--- config.mk ---
export PLATFORM = ihp-sg13g2
export DESIGN_NAME = bytecode_fetch
export DESIGN_NICKNAME = d
export VERILOG_FILES = /design/src/rtl/bytecode_fetch.sv
export SDC_FILE = /design/constraint.sdc
export NUM_CORES = 1
export LEC_CHECK = 0
export BUFFER_PORTS_ARGS = -buffer_cell sg13g2_buf_2
export CAP_MARGIN = 0
export CORE_MARGIN = 24
export CORE_UTILIZATION = 28
export CTS_CLUSTER_SIZE = 5
export DETAILED_ROUTE_END_ITERATION = 16
export PLACE_DENSITY = 0.51
export SLEW_MARGIN = 15
export SYNTH_ARGS = -nofsm -noshare
export SYNTH_HDL_FRONTEND = slang
export SYNTH_SLANG_ARGS = --single-unit
--- constraint.sdc ---
create_clock -name i_clk -period 2.15 [get_ports i_clk]
set_clock_uncertainty 0.05 [all_clocks]
set_input_delay 0.43 -clock i_clk [delete_from_list [all_inputs] [get_ports i_clk]]
set_output_delay 0.43 -clock i_clk [all_outputs]
set_load 0.01 [all_outputs]
--- src/rtl/bytecode_fetch.sv ---
// bytecode_fetch: bytecode instruction fetch unit with synchronous program memory,
// decoder argc lookup and valid/ready delivery to execute, applying branch redirects.
//   i_clk, i_rst      clock, asynchronous active-high reset
//   o_mem_addr/o_mem_rd/i_mem_data   program memory port (data one cycle after rd)
//   o_opcode/i_argc   opcode to decoder, argument count back (2'b11 counts as 2)
//   o_arg1/o_arg2/o_op_pc/o_op_valid/i_op_ready   instruction handshake to execute
//   i_br_taken/i_br_offset   redirect applied on accept, target = op_pc + sext(offset)
module bytecode_fetch #(
    parameter int                ADDR_W   = 16,
    parameter logic [ADDR_W-1:0] RESET_PC = '0
) (
    input  logic              i_clk,
    input  logic              i_rst,
    output logic [ADDR_W-1:0] o_mem_addr,
    output logic              o_mem_rd,
    input  logic [7:0]        i_mem_data,
    output logic [7:0]        o_opcode,
    input  logic [1:0]        i_argc,
    output logic [7:0]        o_arg1,
    output logic [7:0]        o_arg2,
    output logic [ADDR_W-1:0] o_op_pc,
    output logic              o_op_valid,
    input  logic              i_op_ready,
    input  logic              i_br_taken,
    input  logic [15:0]       i_br_offset
);
    localparam int XW = ADDR_W > 16 ? ADDR_W : 16;
    typedef enum logic [2:0] {S_OP, S_OPW, S_DEC, S_A1, S_A1W, S_A2, S_A2W, S_HOLD} state_t;
    state_t            r_state, w_next;
    logic [ADDR_W-1:0] r_pc, r_mem_addr, r_op_pc, w_target;
    logic [7:0]        r_opcode, r_arg1, r_arg2;
    logic              r_two, w_rd;
    logic [XW-1:0]     w_off;
    assign w_off      = XW'($signed(i_br_offset));
    assign w_target   = r_op_pc + w_off[ADDR_W-1:0];
    // the read address is live pc while reading, otherwise the last address read
    assign o_mem_addr = w_rd ? r_pc : r_mem_addr;
    // reset parks the FSM in S_OP, so the strobe must be suppressed while rst is high
    assign o_mem_rd   = w_rd & ~i_rst;
    assign o_op_valid = r_state == S_HOLD;
    assign o_opcode   = r_opcode;
    assign o_arg1     = r_arg1;
    assign o_arg2     = r_arg2;
    assign o_op_pc    = r_op_pc;
    always_ff @(posedge i_clk or posedge i_rst) begin
        if (i_rst) r_state <= S_OP;
        else       r_state <= w_next;
    end
    always_comb begin
        w_next = r_state;
        w_rd   = 1'b0;
        case (r_state)
            S_OP:    begin w_rd = 1'b1; w_next = S_OPW; end
            S_OPW:   w_next = S_DEC;
            S_DEC:   w_next = i_argc == 2'd0 ? S_HOLD : S_A1;
            S_A1:    begin w_rd = 1'b1; w_next = S_A1W; end
            S_A1W:   w_next = r_two ? S_A2 : S_HOLD;
            S_A2:    begin w_rd = 1'b1; w_next = S_A2W; end
            S_A2W:   w_next = S_HOLD;
            S_HOLD:  w_next = i_op_ready ? S_OP : S_HOLD;
            default: w_next = S_OP;
        endcase
    end
    always_ff @(posedge i_clk or posedge i_rst) begin
        if (i_rst) begin
            r_pc       <= RESET_PC;
            r_mem_addr <= RESET_PC;
            r_op_pc    <= '0;
            r_opcode   <= 8'h00;
            r_arg1     <= 8'h00;
            r_arg2     <= 8'h00;
            r_two      <= 1'b0;
        end else begin
            if (w_rd) r_mem_addr <= r_pc;
            case (r_state)
                S_OP:  r_op_pc <= r_pc;
                S_OPW: begin
                    r_opcode <= i_mem_data;
                    r_pc     <= r_pc + ADDR_W'(1);
                    r_arg1   <= 8'h00;
                    r_arg2   <= 8'h00;
                end
                // argc of 2 or 3 both mean two argument bytes, so bit 1 is all we keep
                S_DEC: r_two <= i_argc[1];
                S_A1W: begin
                    r_arg1 <= i_mem_data;
                    r_pc   <= r_pc + ADDR_W'(1);
                end
                S_A2W: begin
                    r_arg2 <= i_mem_data;
                    r_pc   <= r_pc + ADDR_W'(1);
                end
                S_HOLD: if (i_op_ready && i_br_taken) r_pc <= w_target;
                default: ;
            endcase
        end
    end
endmodule
=== Word-level counts from Yosys, hierarchy flattened ===
Index checks and enable logic that the tools add are counted.

* Flip-flop bits (word level): 76
* Output and inout bits: 58

* Add/sub/neg operators: 2
* Eq/ne operators: 8
* Mux-type cells: 10
* Bitwise operators: 2
* Reduce and logical (&&, ||, !) cells: 9

{| class="wikitable"
|+ Operators by type and width
! operator !! count
|-
| 2-to-1 mux 16 bit || 2
|-
| case mux 16 bit (2 select lines) || 1
|-
| case mux 8 bit (2 select lines) || 2
|-
| case mux 3 bit (8 select lines) || 1
|-
| adder 16 x 1 -> 16 bit (second input constant) || 1
|-
| adder 16 bit || 1
|-
| equality test 3 bit (second input constant) || 4
|-
| equality test 3 x 2 -> 1 bit (second input constant) || 2
|-
| 2-to-1 mux 3 bit || 2
|-
| nonzero test 2 bit || 3
|-
| OR reduction 3 bit || 2
|-
| equality test 3 x 1 -> 1 bit (second input constant) || 1
|-
| logical NOT 3 bit || 1
|-
| logical NOT 2 bit || 1
|-
| 2-to-1 mux 2 bit || 1
|-
| inequality test 2 x 1 -> 1 bit (second input constant) || 1
|-
| AND reduction 2 bit || 1
|-
| AND 1 bit || 1
|-
| logical AND 1 bit || 1
|-
| 2-to-1 mux 1 bit || 1
|-
| NOT 1 bit || 1
|}

=== Longest topological paths before layout ===
Gate-level depths: netlist (run 1).

* Depth after elaboration: 4
* Mapped depth: 14
* Depth with buffers taken out: 11

=== Worst setup path before layout (run 1) ===
OpenSTA, ideal clock, no wires.

* Path type: input -> register
* Start: in i_br_offset[3]
* End: reg r_pc[15]
* Library setup time: 128 ps
* Arrival time: 1,807 ps
* Path slack: 166 ps
* Stages: 12
* Buffers on the path: 2
* Cell sequence: buf_1 and2_1 a22oi_1 and4_1 buf_2 a221oi_1 nor4_2 a22oi_1 nor4_1 nor3_1 mux2_1 o21ai_1

* Longest elaborated chain between the ends: 3

{| class="wikitable"
|+ Ends and longest elaborated chain
! item !! line !! source
|-
| start, declared || 25 || <nowiki>input logic [15:0] i_br_offset</nowiki>
|-
| adder 16 bit || 35 || <nowiki>assign w_target = r_op_pc + w_off[ADDR_W-1:0];</nowiki>
|-
| 2-to-1 mux 16 bit || 93 || <nowiki>S_HOLD: if (i_op_ready && i_br_taken) r_pc <= w_target;</nowiki>
|-
| case mux 16 bit (2 select lines) || 75 || <nowiki>case (r_state)</nowiki>
|-
| end signal, assigned || 79 || <nowiki>r_pc <= r_pc + ADDR_W'(1);</nowiki>
|-
| end signal, assigned || 91 || <nowiki>r_pc <= r_pc + ADDR_W'(1);</nowiki>
|-
| end signal, assigned || 93 ||
|-
| end, declared || 30 || <nowiki>logic [ADDR_W-1:0] r_pc, r_mem_addr, r_op_pc, w_target;</nowiki>
|}

Every way passes these cells. The select of a mux whose other input is x is not followed.
A chain may end at the register's enable or synchronous reset.

=== Final worst setup path (run 1) ===
* Start: reg r_pc[1]
* End: reg r_pc[15]

* Longest elaborated chain between the ends: 2

{| class="wikitable"
|+ Ends and longest elaborated chain
! item !! line !! source
|-
| start signal, assigned || 79 ||
|-
| start signal, assigned || 87 || <nowiki>r_pc <= r_pc + ADDR_W'(1);</nowiki>
|-
| start signal, assigned || 91 ||
|-
| adder 16 x 1 -> 16 bit || 79, 87, 91 ||
|-
| case mux 16 bit (2 select lines) || 75 ||
|}

Every way passes these cells.

==> results of run 1 <==
==> layout by cell type (no fill, tap or decap), types with 16 or more instances in the layout <==
master / count
sg13g2_a21oi_1: 26
sg13g2_a22oi_1: 31
sg13g2_buf_1: 48
sg13g2_buf_16: 16
sg13g2_buf_2: 98
sg13g2_dfrbpq_1: 76
sg13g2_inv_1: 33
sg13g2_mux2_1: 36
sg13g2_nand2_1: 40
sg13g2_nor2_1: 29
sg13g2_o21ai_1: 55
sg13g2_xnor2_1: 22
==> final cells by class <==
| class | instances | area, µm² |
|---|---|---|
| Fill cell | 1732 | 17500 |
| Sequential cell | 76 | 3720 |
| Multi-Input combinational cell | 323 | 3490 |
| Timing Repair Buffer | 146 | 1240 |
| Clock buffer | 17 | 749 |
| Inverter | 29 | 158 |
| Clock inverter | 4 | 21.8 |
==> state kept, by name, indices dropped and copies added, names as in the netlist <==
register	count
r_state	3
o_arg1	8
o_op_pc	16
o_arg2	8
r_mem_addr	16
r_two	1
r_pc	16
o_opcode	8
==> power by group through the flow <==
stage          sequential, mW  combinational (mW)  clock (mW)
4_1_cts                  3.31                2.94        1.63
6_report                 3.30                2.91        1.60
2_1_floorplan            3.27                1.90           0
3_3_place_gp             3.30                2.89           0
5_1_grt                  3.38                3.25        1.69
3_5_place_dp             3.32                2.92           0
==> logic make-up after synthesis <==
group / after synthesis / synth area share (%)
simple gates: 137 / 15.8
compound gates: 123 / 15.8
flops: 76 / 48.3
buf+inv: 63 / 6.50
mux: 36 / 8.48
xor+xnor: 27 / 5.09
==> metal layers <==
metal	global-route usage, %	vias up	routed length, µm
Metal5	0	-	0
Metal4	0	0	276
Metal3	8.84	57	8280
Metal2	12.3	1660	8660
Metal1	-	1924	-
==> what timing repair did <==
action                                  4_1_cts  5_1_grt
setup buffers                                 0        4
hold buffers                                  0        0
gates resized for setup                       0        5
endpoints found under the setup margin        0       12
==> worst reg2reg max path: stages, from the launching register on <==
cell and delay [ns]:
sg13g2_dfrbpq_1 0.22, sg13g2_nand3_1 0.15, sg13g2_nor2_2 0.13, sg13g2_and3_2 0.18, sg13g2_and2_2 0.14, sg13g2_and3_2 0.16
sg13g2_and2_2 0.13, sg13g2_and4_1 0.24, sg13g2_and3_1 0.16, sg13g2_o21ai_1 0.06, sg13g2_a221oi_1 0.17, sg13g2_o21ai_1 0.06
==> final timing paths <==
kind,cells after the start,slack (ns),end
hold / removal,2,0.25,r_mem_addr[7]
min in group asynchronous,2,0.43,r_mem_addr[9]
setup / recovery,11,0.16,r_pc[15]
max in group asynchronous,4,1.14,o_arg2[0]
hold reg to reg,2,0.25,r_mem_addr[7]
setup reg to reg,11,0.16,r_pc[15]
==> results.txt, run 1 <==
The flow ran to the end, but the final reports show violations. The final reports fail on fanout limit. The placement-stage cell area is 0.00856 mm². The most common flop cell mapped by yosys is sg13g2_dfrbpq_1. The total iterations of the first detailed-routing run is 4. Dividing total power by cell area gives a power density of approximately 830 mW/mm². The floorplan has 43 rows. The sum of overflow across all layers after global routing came out at 0.

Setup repair after global routing left no endpoint under its margin. Setup violations remaining at the end of the flow were counted as 0. The starting DRC count in detailed routing came out at 159. Routability-driven placement finished with a final weighted congestion of 0.548.

The via count of the first global-routing pass came out at 3789. The end-of-flow core utilization is 34.8%. The number of violations of the max-capacitance limit came out at 0. The cell count after placement is 570. The maximum clock insertion buffer count came out at 2.

The net switching power figure is 2.42 mW. The via count normalized by instance count is 6.12. The clock period could shrink to 1.99 ns. In this design, the largest share of critical-path delay is due to simple AND/OR/NAND/NOR gates. The boundary pin count is 88. The worst hold path begins at r_mem_addr[7].

The total clock buffers created by CTS is 17. The number of pins with negative max-slew slack in the final report came out at 0. In this run the worst hold path is classified as reg -> reg.

The transition time at the pin with the least slew margin came out at ~0.4 ns. The later-pin clock latency in the skew report is 0.30 ns. The root buffer cell chosen for the clock tree is sg13g2_buf_8.

The number of standard cells in the layout, taps in and fillers out is 595. The number of routed nets with antenna violations came out at 0. The worst slew slack as a fraction of its limit is a little over four fifths. The horizontal die dimension came out at approximately 210 µm. The worst setup path is captured at a flip-flop. The clock share of power is around 20%.

The routed wire length came out at 17200 µm. The initial utilization of the core area, before any placement, comes to 28.6%. The number of sinks driven by the clock tree came out at 76. After synthesis, the most frequently instantiated cells are sg13g2_dfrbpq_1 (76), sg13g2_o21ai_1 (55), sg13g2_nand2_1 (40). The instance count of the mapped netlist is 462. The critical path is of the reg -> reg type. The DRC violation count after routing is 0. The detailed router placed 3641 vias in this run.

The total standard cell area after synthesis came out at 0.00770 mm². The area added between synthesis and finish came out at 21.7%. The number of hold violations in the final report came to 0. The combined global-route utilization of all metal layers is slightly above 5%.

The final sum of negative setup slack is 0 ns. The worst-case IR drop observed on VDD is 13200 µV. Counting flops and latches in the post-synthesis netlist gives 76. Once routing completed, OpenROAD measured the worst setup slack at 0.163 ns. By area the synthesized netlist is led by sg13g2_dfrbpq_1 (48%), sg13g2_mux2_1 (8.5%), sg13g2_o21ai_1 (6.5%). The detailed placer's ending HPWL is ~14000 µm. On the worst path, the slowest cell contributes a delay of between 0.2 and 0.25 ns.

The die is 214 µm tall. The floorplan step defined a die boundary enclosing 0.0457 mm². The largest individual stage delay along the critical path comes from the cell sg13g2_and4_1. The signal on the critical path passes through nand3_1 -> nor2_2 -> and3_2 -> and2_2 -> and3_2 -> and2_2 -> and4_1 -> and3_1 -> o21ai_1 -> a221oi_1 -> o21ai_1.

The count of input and output buffers is 87. Tracing the worst setup path back leads to its startpoint at r_pc[1]. The total area inside the core boundary comes to 0.0269 mm². The number of warnings reported in the yosys synthesis log came out at 1. The worst slack after detailed placement is -0.0966 ns. Entering global routing, the biggest net connects 17 pins.

The net count after synthesis came out at 492. After routing the design area is 0.00938 mm². The total chip power is 7.80 mW. The biggest area contributor in the post-synthesis netlist is sg13g2_dfrbpq_1. The largest fanout on the critical path is 5.

The post-synthesis sequential area ratio is 48.3%. TritonCTS built the clock tree. The fraction of the cycle the final worst path needs came out at 92.4%. Of the total power, combinational logic draws about 37%. The buffers plus inverters on the worst setup path is 0. Clock-pin slew was measured on the worst setup and hold paths at ~0.030 ns.

The worst hold margin is 0.246 ns. The switching fraction of total power came out at 31.0%. The share of the synthesized area in the top cell type came out at 48.3%. The first global-routing pass estimated 26200 µm of wire. The leakage power summed over all cells came out at roughly 1200 nW. The number of max-fanout violations in the final report is 1. 0 antenna diodes ended up in the layout. In the final layout, the share of cells above drive strength 1 is 20.8%. The H-tree depth came out at 4.

The count of different cell masters after synthesis is 35. At the worst endpoint, the required time is 2.28 ns. The initial antenna violation count came out at 0. The average detailed-routed wire length per instance is slightly below 30 µm.

For this floorplan the total number of well-tap instances is 0. In this run the critical register-to-register path is launched from r_pc[1]. The post-synthesis area per instance is between 15 and 20 µm².

At the worst endpoint, the arrival time is between 2 and 2.5 ns. The internal cell power is ~5.4 mW. The most common cell in the synthesized netlist is sg13g2_dfrbpq_1. The number of nets in the final layout came out at a little over 600. The top achievable clock speed came out at 503 MHz.

STA classifies the critical path startpoint as a flip-flop. The sequential fraction of design power came out at between 40% and 50%.
(Power assumes the default switching activity.)
==> inputs of run 2 (changes only) <==
Settings changed: BUFFER_PORTS_ARGS -buffer_cell sg13g2_buf_2 to -buffer_cell sg13g2_buf_4.
==> results.txt, run 2 (synthesis results as in run 1) <==
The top cell types in the final layout, fill and taps aside, are sg13g2_buf_4 (87), sg13g2_dfrbpq_1 (76), sg13g2_buf_1 (58). The starting DRC count in detailed routing is 162. The count of input and output buffers is 87.

The maximum resistive drop on vdd came out at 6380 µV. In this run the worst path has a maximum fanout of 5. The sequential fraction of design power came out at approximately two fifths. Summed over all cells, the static leakage comes to approximately 1100 nW. The worst setup path is of the reg -> reg kind. From synthesis to final layout, the design area changed by 28.2%.

The number of pins with negative max-slew slack in the final report came out at 0. The net switching power figure came out at 2.43 mW. Measured against its own limit, the worst slew margin works out to 83.1%. The root cell of the clock tree is sg13g2_buf_8. At the pin with the least slew margin, the transition time is 0.423 ns. In this run the critical register-to-register path is launched from r_pc[1]. The horizontal die dimension is 214 µm. The initial antenna violation count came to 0.

The worst hold margin came out at 0.248 ns. The maximum number of pins on one net before global-route repair came out at 17. The flow ran to the end, but the final reports show violations. In this run the critical register-to-register path is captured at r_pc[15]. The combinational power share came out at 39.5%. The clock share of power is 19.7%. The first-pass GRT wire length came out at 26500 µm. The detailed placer's ending HPWL is 13600 µm. The number of instances on the worst hold path came out at 2. Summed over all layers, the global routing overflow is 0. The internal cell power is 5.68 mW.

The number of violations of the max-capacitance limit is 0. The worst setup path is captured at a flip-flop. The combined global-route utilization of all metal layers is 5.20%. The internal reg-to-reg setup slack is 0.14 ns.

The number of hold violations in the final report came out at 0. In this run the most critical hold path is launched from r_mem_addr[4]. The most frequent standard cell in the layout excluding fill and tap cells is sg13g2_buf_4.

After detailed routing, the average wire length per cell comes to 28.7 µm. The hold-fix buffer count after cts is 0. The final weighted congestion in routability-driven placement is 0.541. The fraction of the cycle the final worst path needs came out at 93.5%.

The DRC violation count after routing is 0. The arrival time at the worst endpoint came out at 2.13 ns. The number of max-fanout violations in the final report was 1.

The clock passes through at most 2 buffers. The later-pin clock latency in the skew report came out at about 0.3 ns. The launch point of the worst path is r_pc[1]. The core area came out at between 0.02 and 0.03 mm². Net switching is 30.0% of the power. The power density relative to cell area is ~820 mW/mm².

The minimum clock period came out at just over 2 ns. The multi-input combinational cells in the finished layout cover a total of 0.00349 mm². The share of layout cells above drive strength 1 came out at 19.7%. The chip height is 214 µm. The H-tree depth is 4. The number of cells on the worst reg-to-reg path is 11. The end-of-flow core utilization is 36.7%. The initial utilization of the core area, before any placement, comes to 28.6%. During tapcell insertion the tool placed 0 well taps.

The number of sinks driven by the clock tree came out at 76. The type of the most critical hold path is reg -> reg. The area of all sequential standard cells is approximately 0.0037 mm². The required arrival time at the worst endpoint is roughly 2.3 ns.

The top achievable clock speed is 497 MHz. The number of diodes came out at 0. The via count normalized by instance count came out at a little over 6.

The die covers 0.0457 mm². The via count of the first global-routing pass was 3849. Setup repair after global routing left no endpoint under its margin.

The total iterations of the first detailed-routing run came out at 6. Summed over all layers, the routed wires come to roughly 17000 µm. The path with the worst hold slack has its endpoint at r_mem_addr[4].

The number of nets in the final layout is approximately 630. The number of fillers in the final layout is 1703. Detailed routing inserted a total of 3633 vias. The final setup violation count is 0. The boundary pin count is 88. The total number of placement rows came out at 43. Clock-pin slew was measured on the worst setup and hold paths at 0.03 ns. Counting the buffers created by CTS gives 17. The final reports fail on fanout limit.

The number of routed nets with antenna violations came out at 0. STA classifies the critical path startpoint as a flip-flop. The clock tree from TritonCTS is built.
-- run 2: cell types whose count changed in the layout (fill, tap and decap cells not counted) --
cell	change
sg13g2_a21oi_1	-1
sg13g2_buf_8	+1
sg13g2_buf_4	+87
sg13g2_a21oi_2	+1
sg13g2_buf_2	-95
sg13g2_buf_1	+10
-- run 2: repair_timing --
action	4_1_cts	5_1_grt
endpoints found under the setup margin	14	12
setup buffers	0	7
gates resized for setup	1	1
pin swaps	0	2
-- run 2: final cells by class --
cell class / instances / share of cell area (%)
sequential: 76 / 37.7
multi-input combinational: 323 / 35.3
clock inverter: 4 / 0.220
clock buffer: 17 / 7.59
timing repair buffer: 149 / 17.6
inverter: 29 / 1.60
-- run 2: routing by layer --
| metal | part of all wire [%] | track usage, % | wire length (µm) | up-vias |
|---|---|---|---|---|
| Metal1 | - | - | - | 1924 |
| Metal2 | 50 | 11.9 | 8610 | 1667 |
| Metal3 | 49 | 9.15 | 8340 | 42 |
| Metal4 | 1.2 | 0 | 200 | 0 |
| Metal5 | 0 | 0 | 0 | - |
-- run 2: worst max-delay path: stages (launching register included) --
cell and delay, ns:
sg13g2_dfrbpq_1 0.22, sg13g2_nand3_1 0.17, sg13g2_nor2_2 0.13, sg13g2_and3_2 0.18, sg13g2_and2_2 0.14, sg13g2_and3_2 0.17
sg13g2_and2_2 0.13, sg13g2_and4_1 0.25, sg13g2_and3_1 0.15, sg13g2_o21ai_1 0.06, sg13g2_a221oi_1 0.17, sg13g2_o21ai_1 0.06
-- run 2: power groups by stage --
| stage | combinational (mW) | clock, mW | sequential (mW) |
|---|---|---|---|
| after detailed placement | 3.20 | 0 | 3.34 |
| after global routing | 3.58 | 1.69 | 3.40 |
| after global placement | 3.17 | 0 | 3.32 |
| after CTS | 3.22 | 1.63 | 3.33 |
| after floorplan | 1.90 | 0 | 3.27 |
| final | 3.20 | 1.59 | 3.31 |
-- run 2: worst max path at each step --
stage / cells after the start / end
3_3_place_gp: 12 / r_pc[15]
6_report: 11 / r_pc[15]
2_1_floorplan: 1 / o_arg1[0]
4_1_cts: 7 / o_mem_addr[1]
3_5_place_dp: 12 / r_pc[15]
5_1_grt: 11 / r_pc[15]
-- run 2: through the flow --
| stage | std cells | worst slack, ns | TNS (ns) | area (µm²) | total power, mW |
|---|---|---|---|---|---|
| after floorplan | 462 | 0.141 | 0 | 7700 | 5.16 |
| after global placement | 570 | -0.0500 | -0.0831 | 9030 | 6.49 |
| after detailed placement | 570 | -0.102 | -0.174 | 9030 | 6.54 |
| after CTS | 591 | 0.0642 | 0 | 9800 | 8.18 |
| after global routing | 598 | 0.00217 | 0 | 9880 | 8.67 |
| final | 598 | 0.139 | 0 | 9880 | 8.11 |
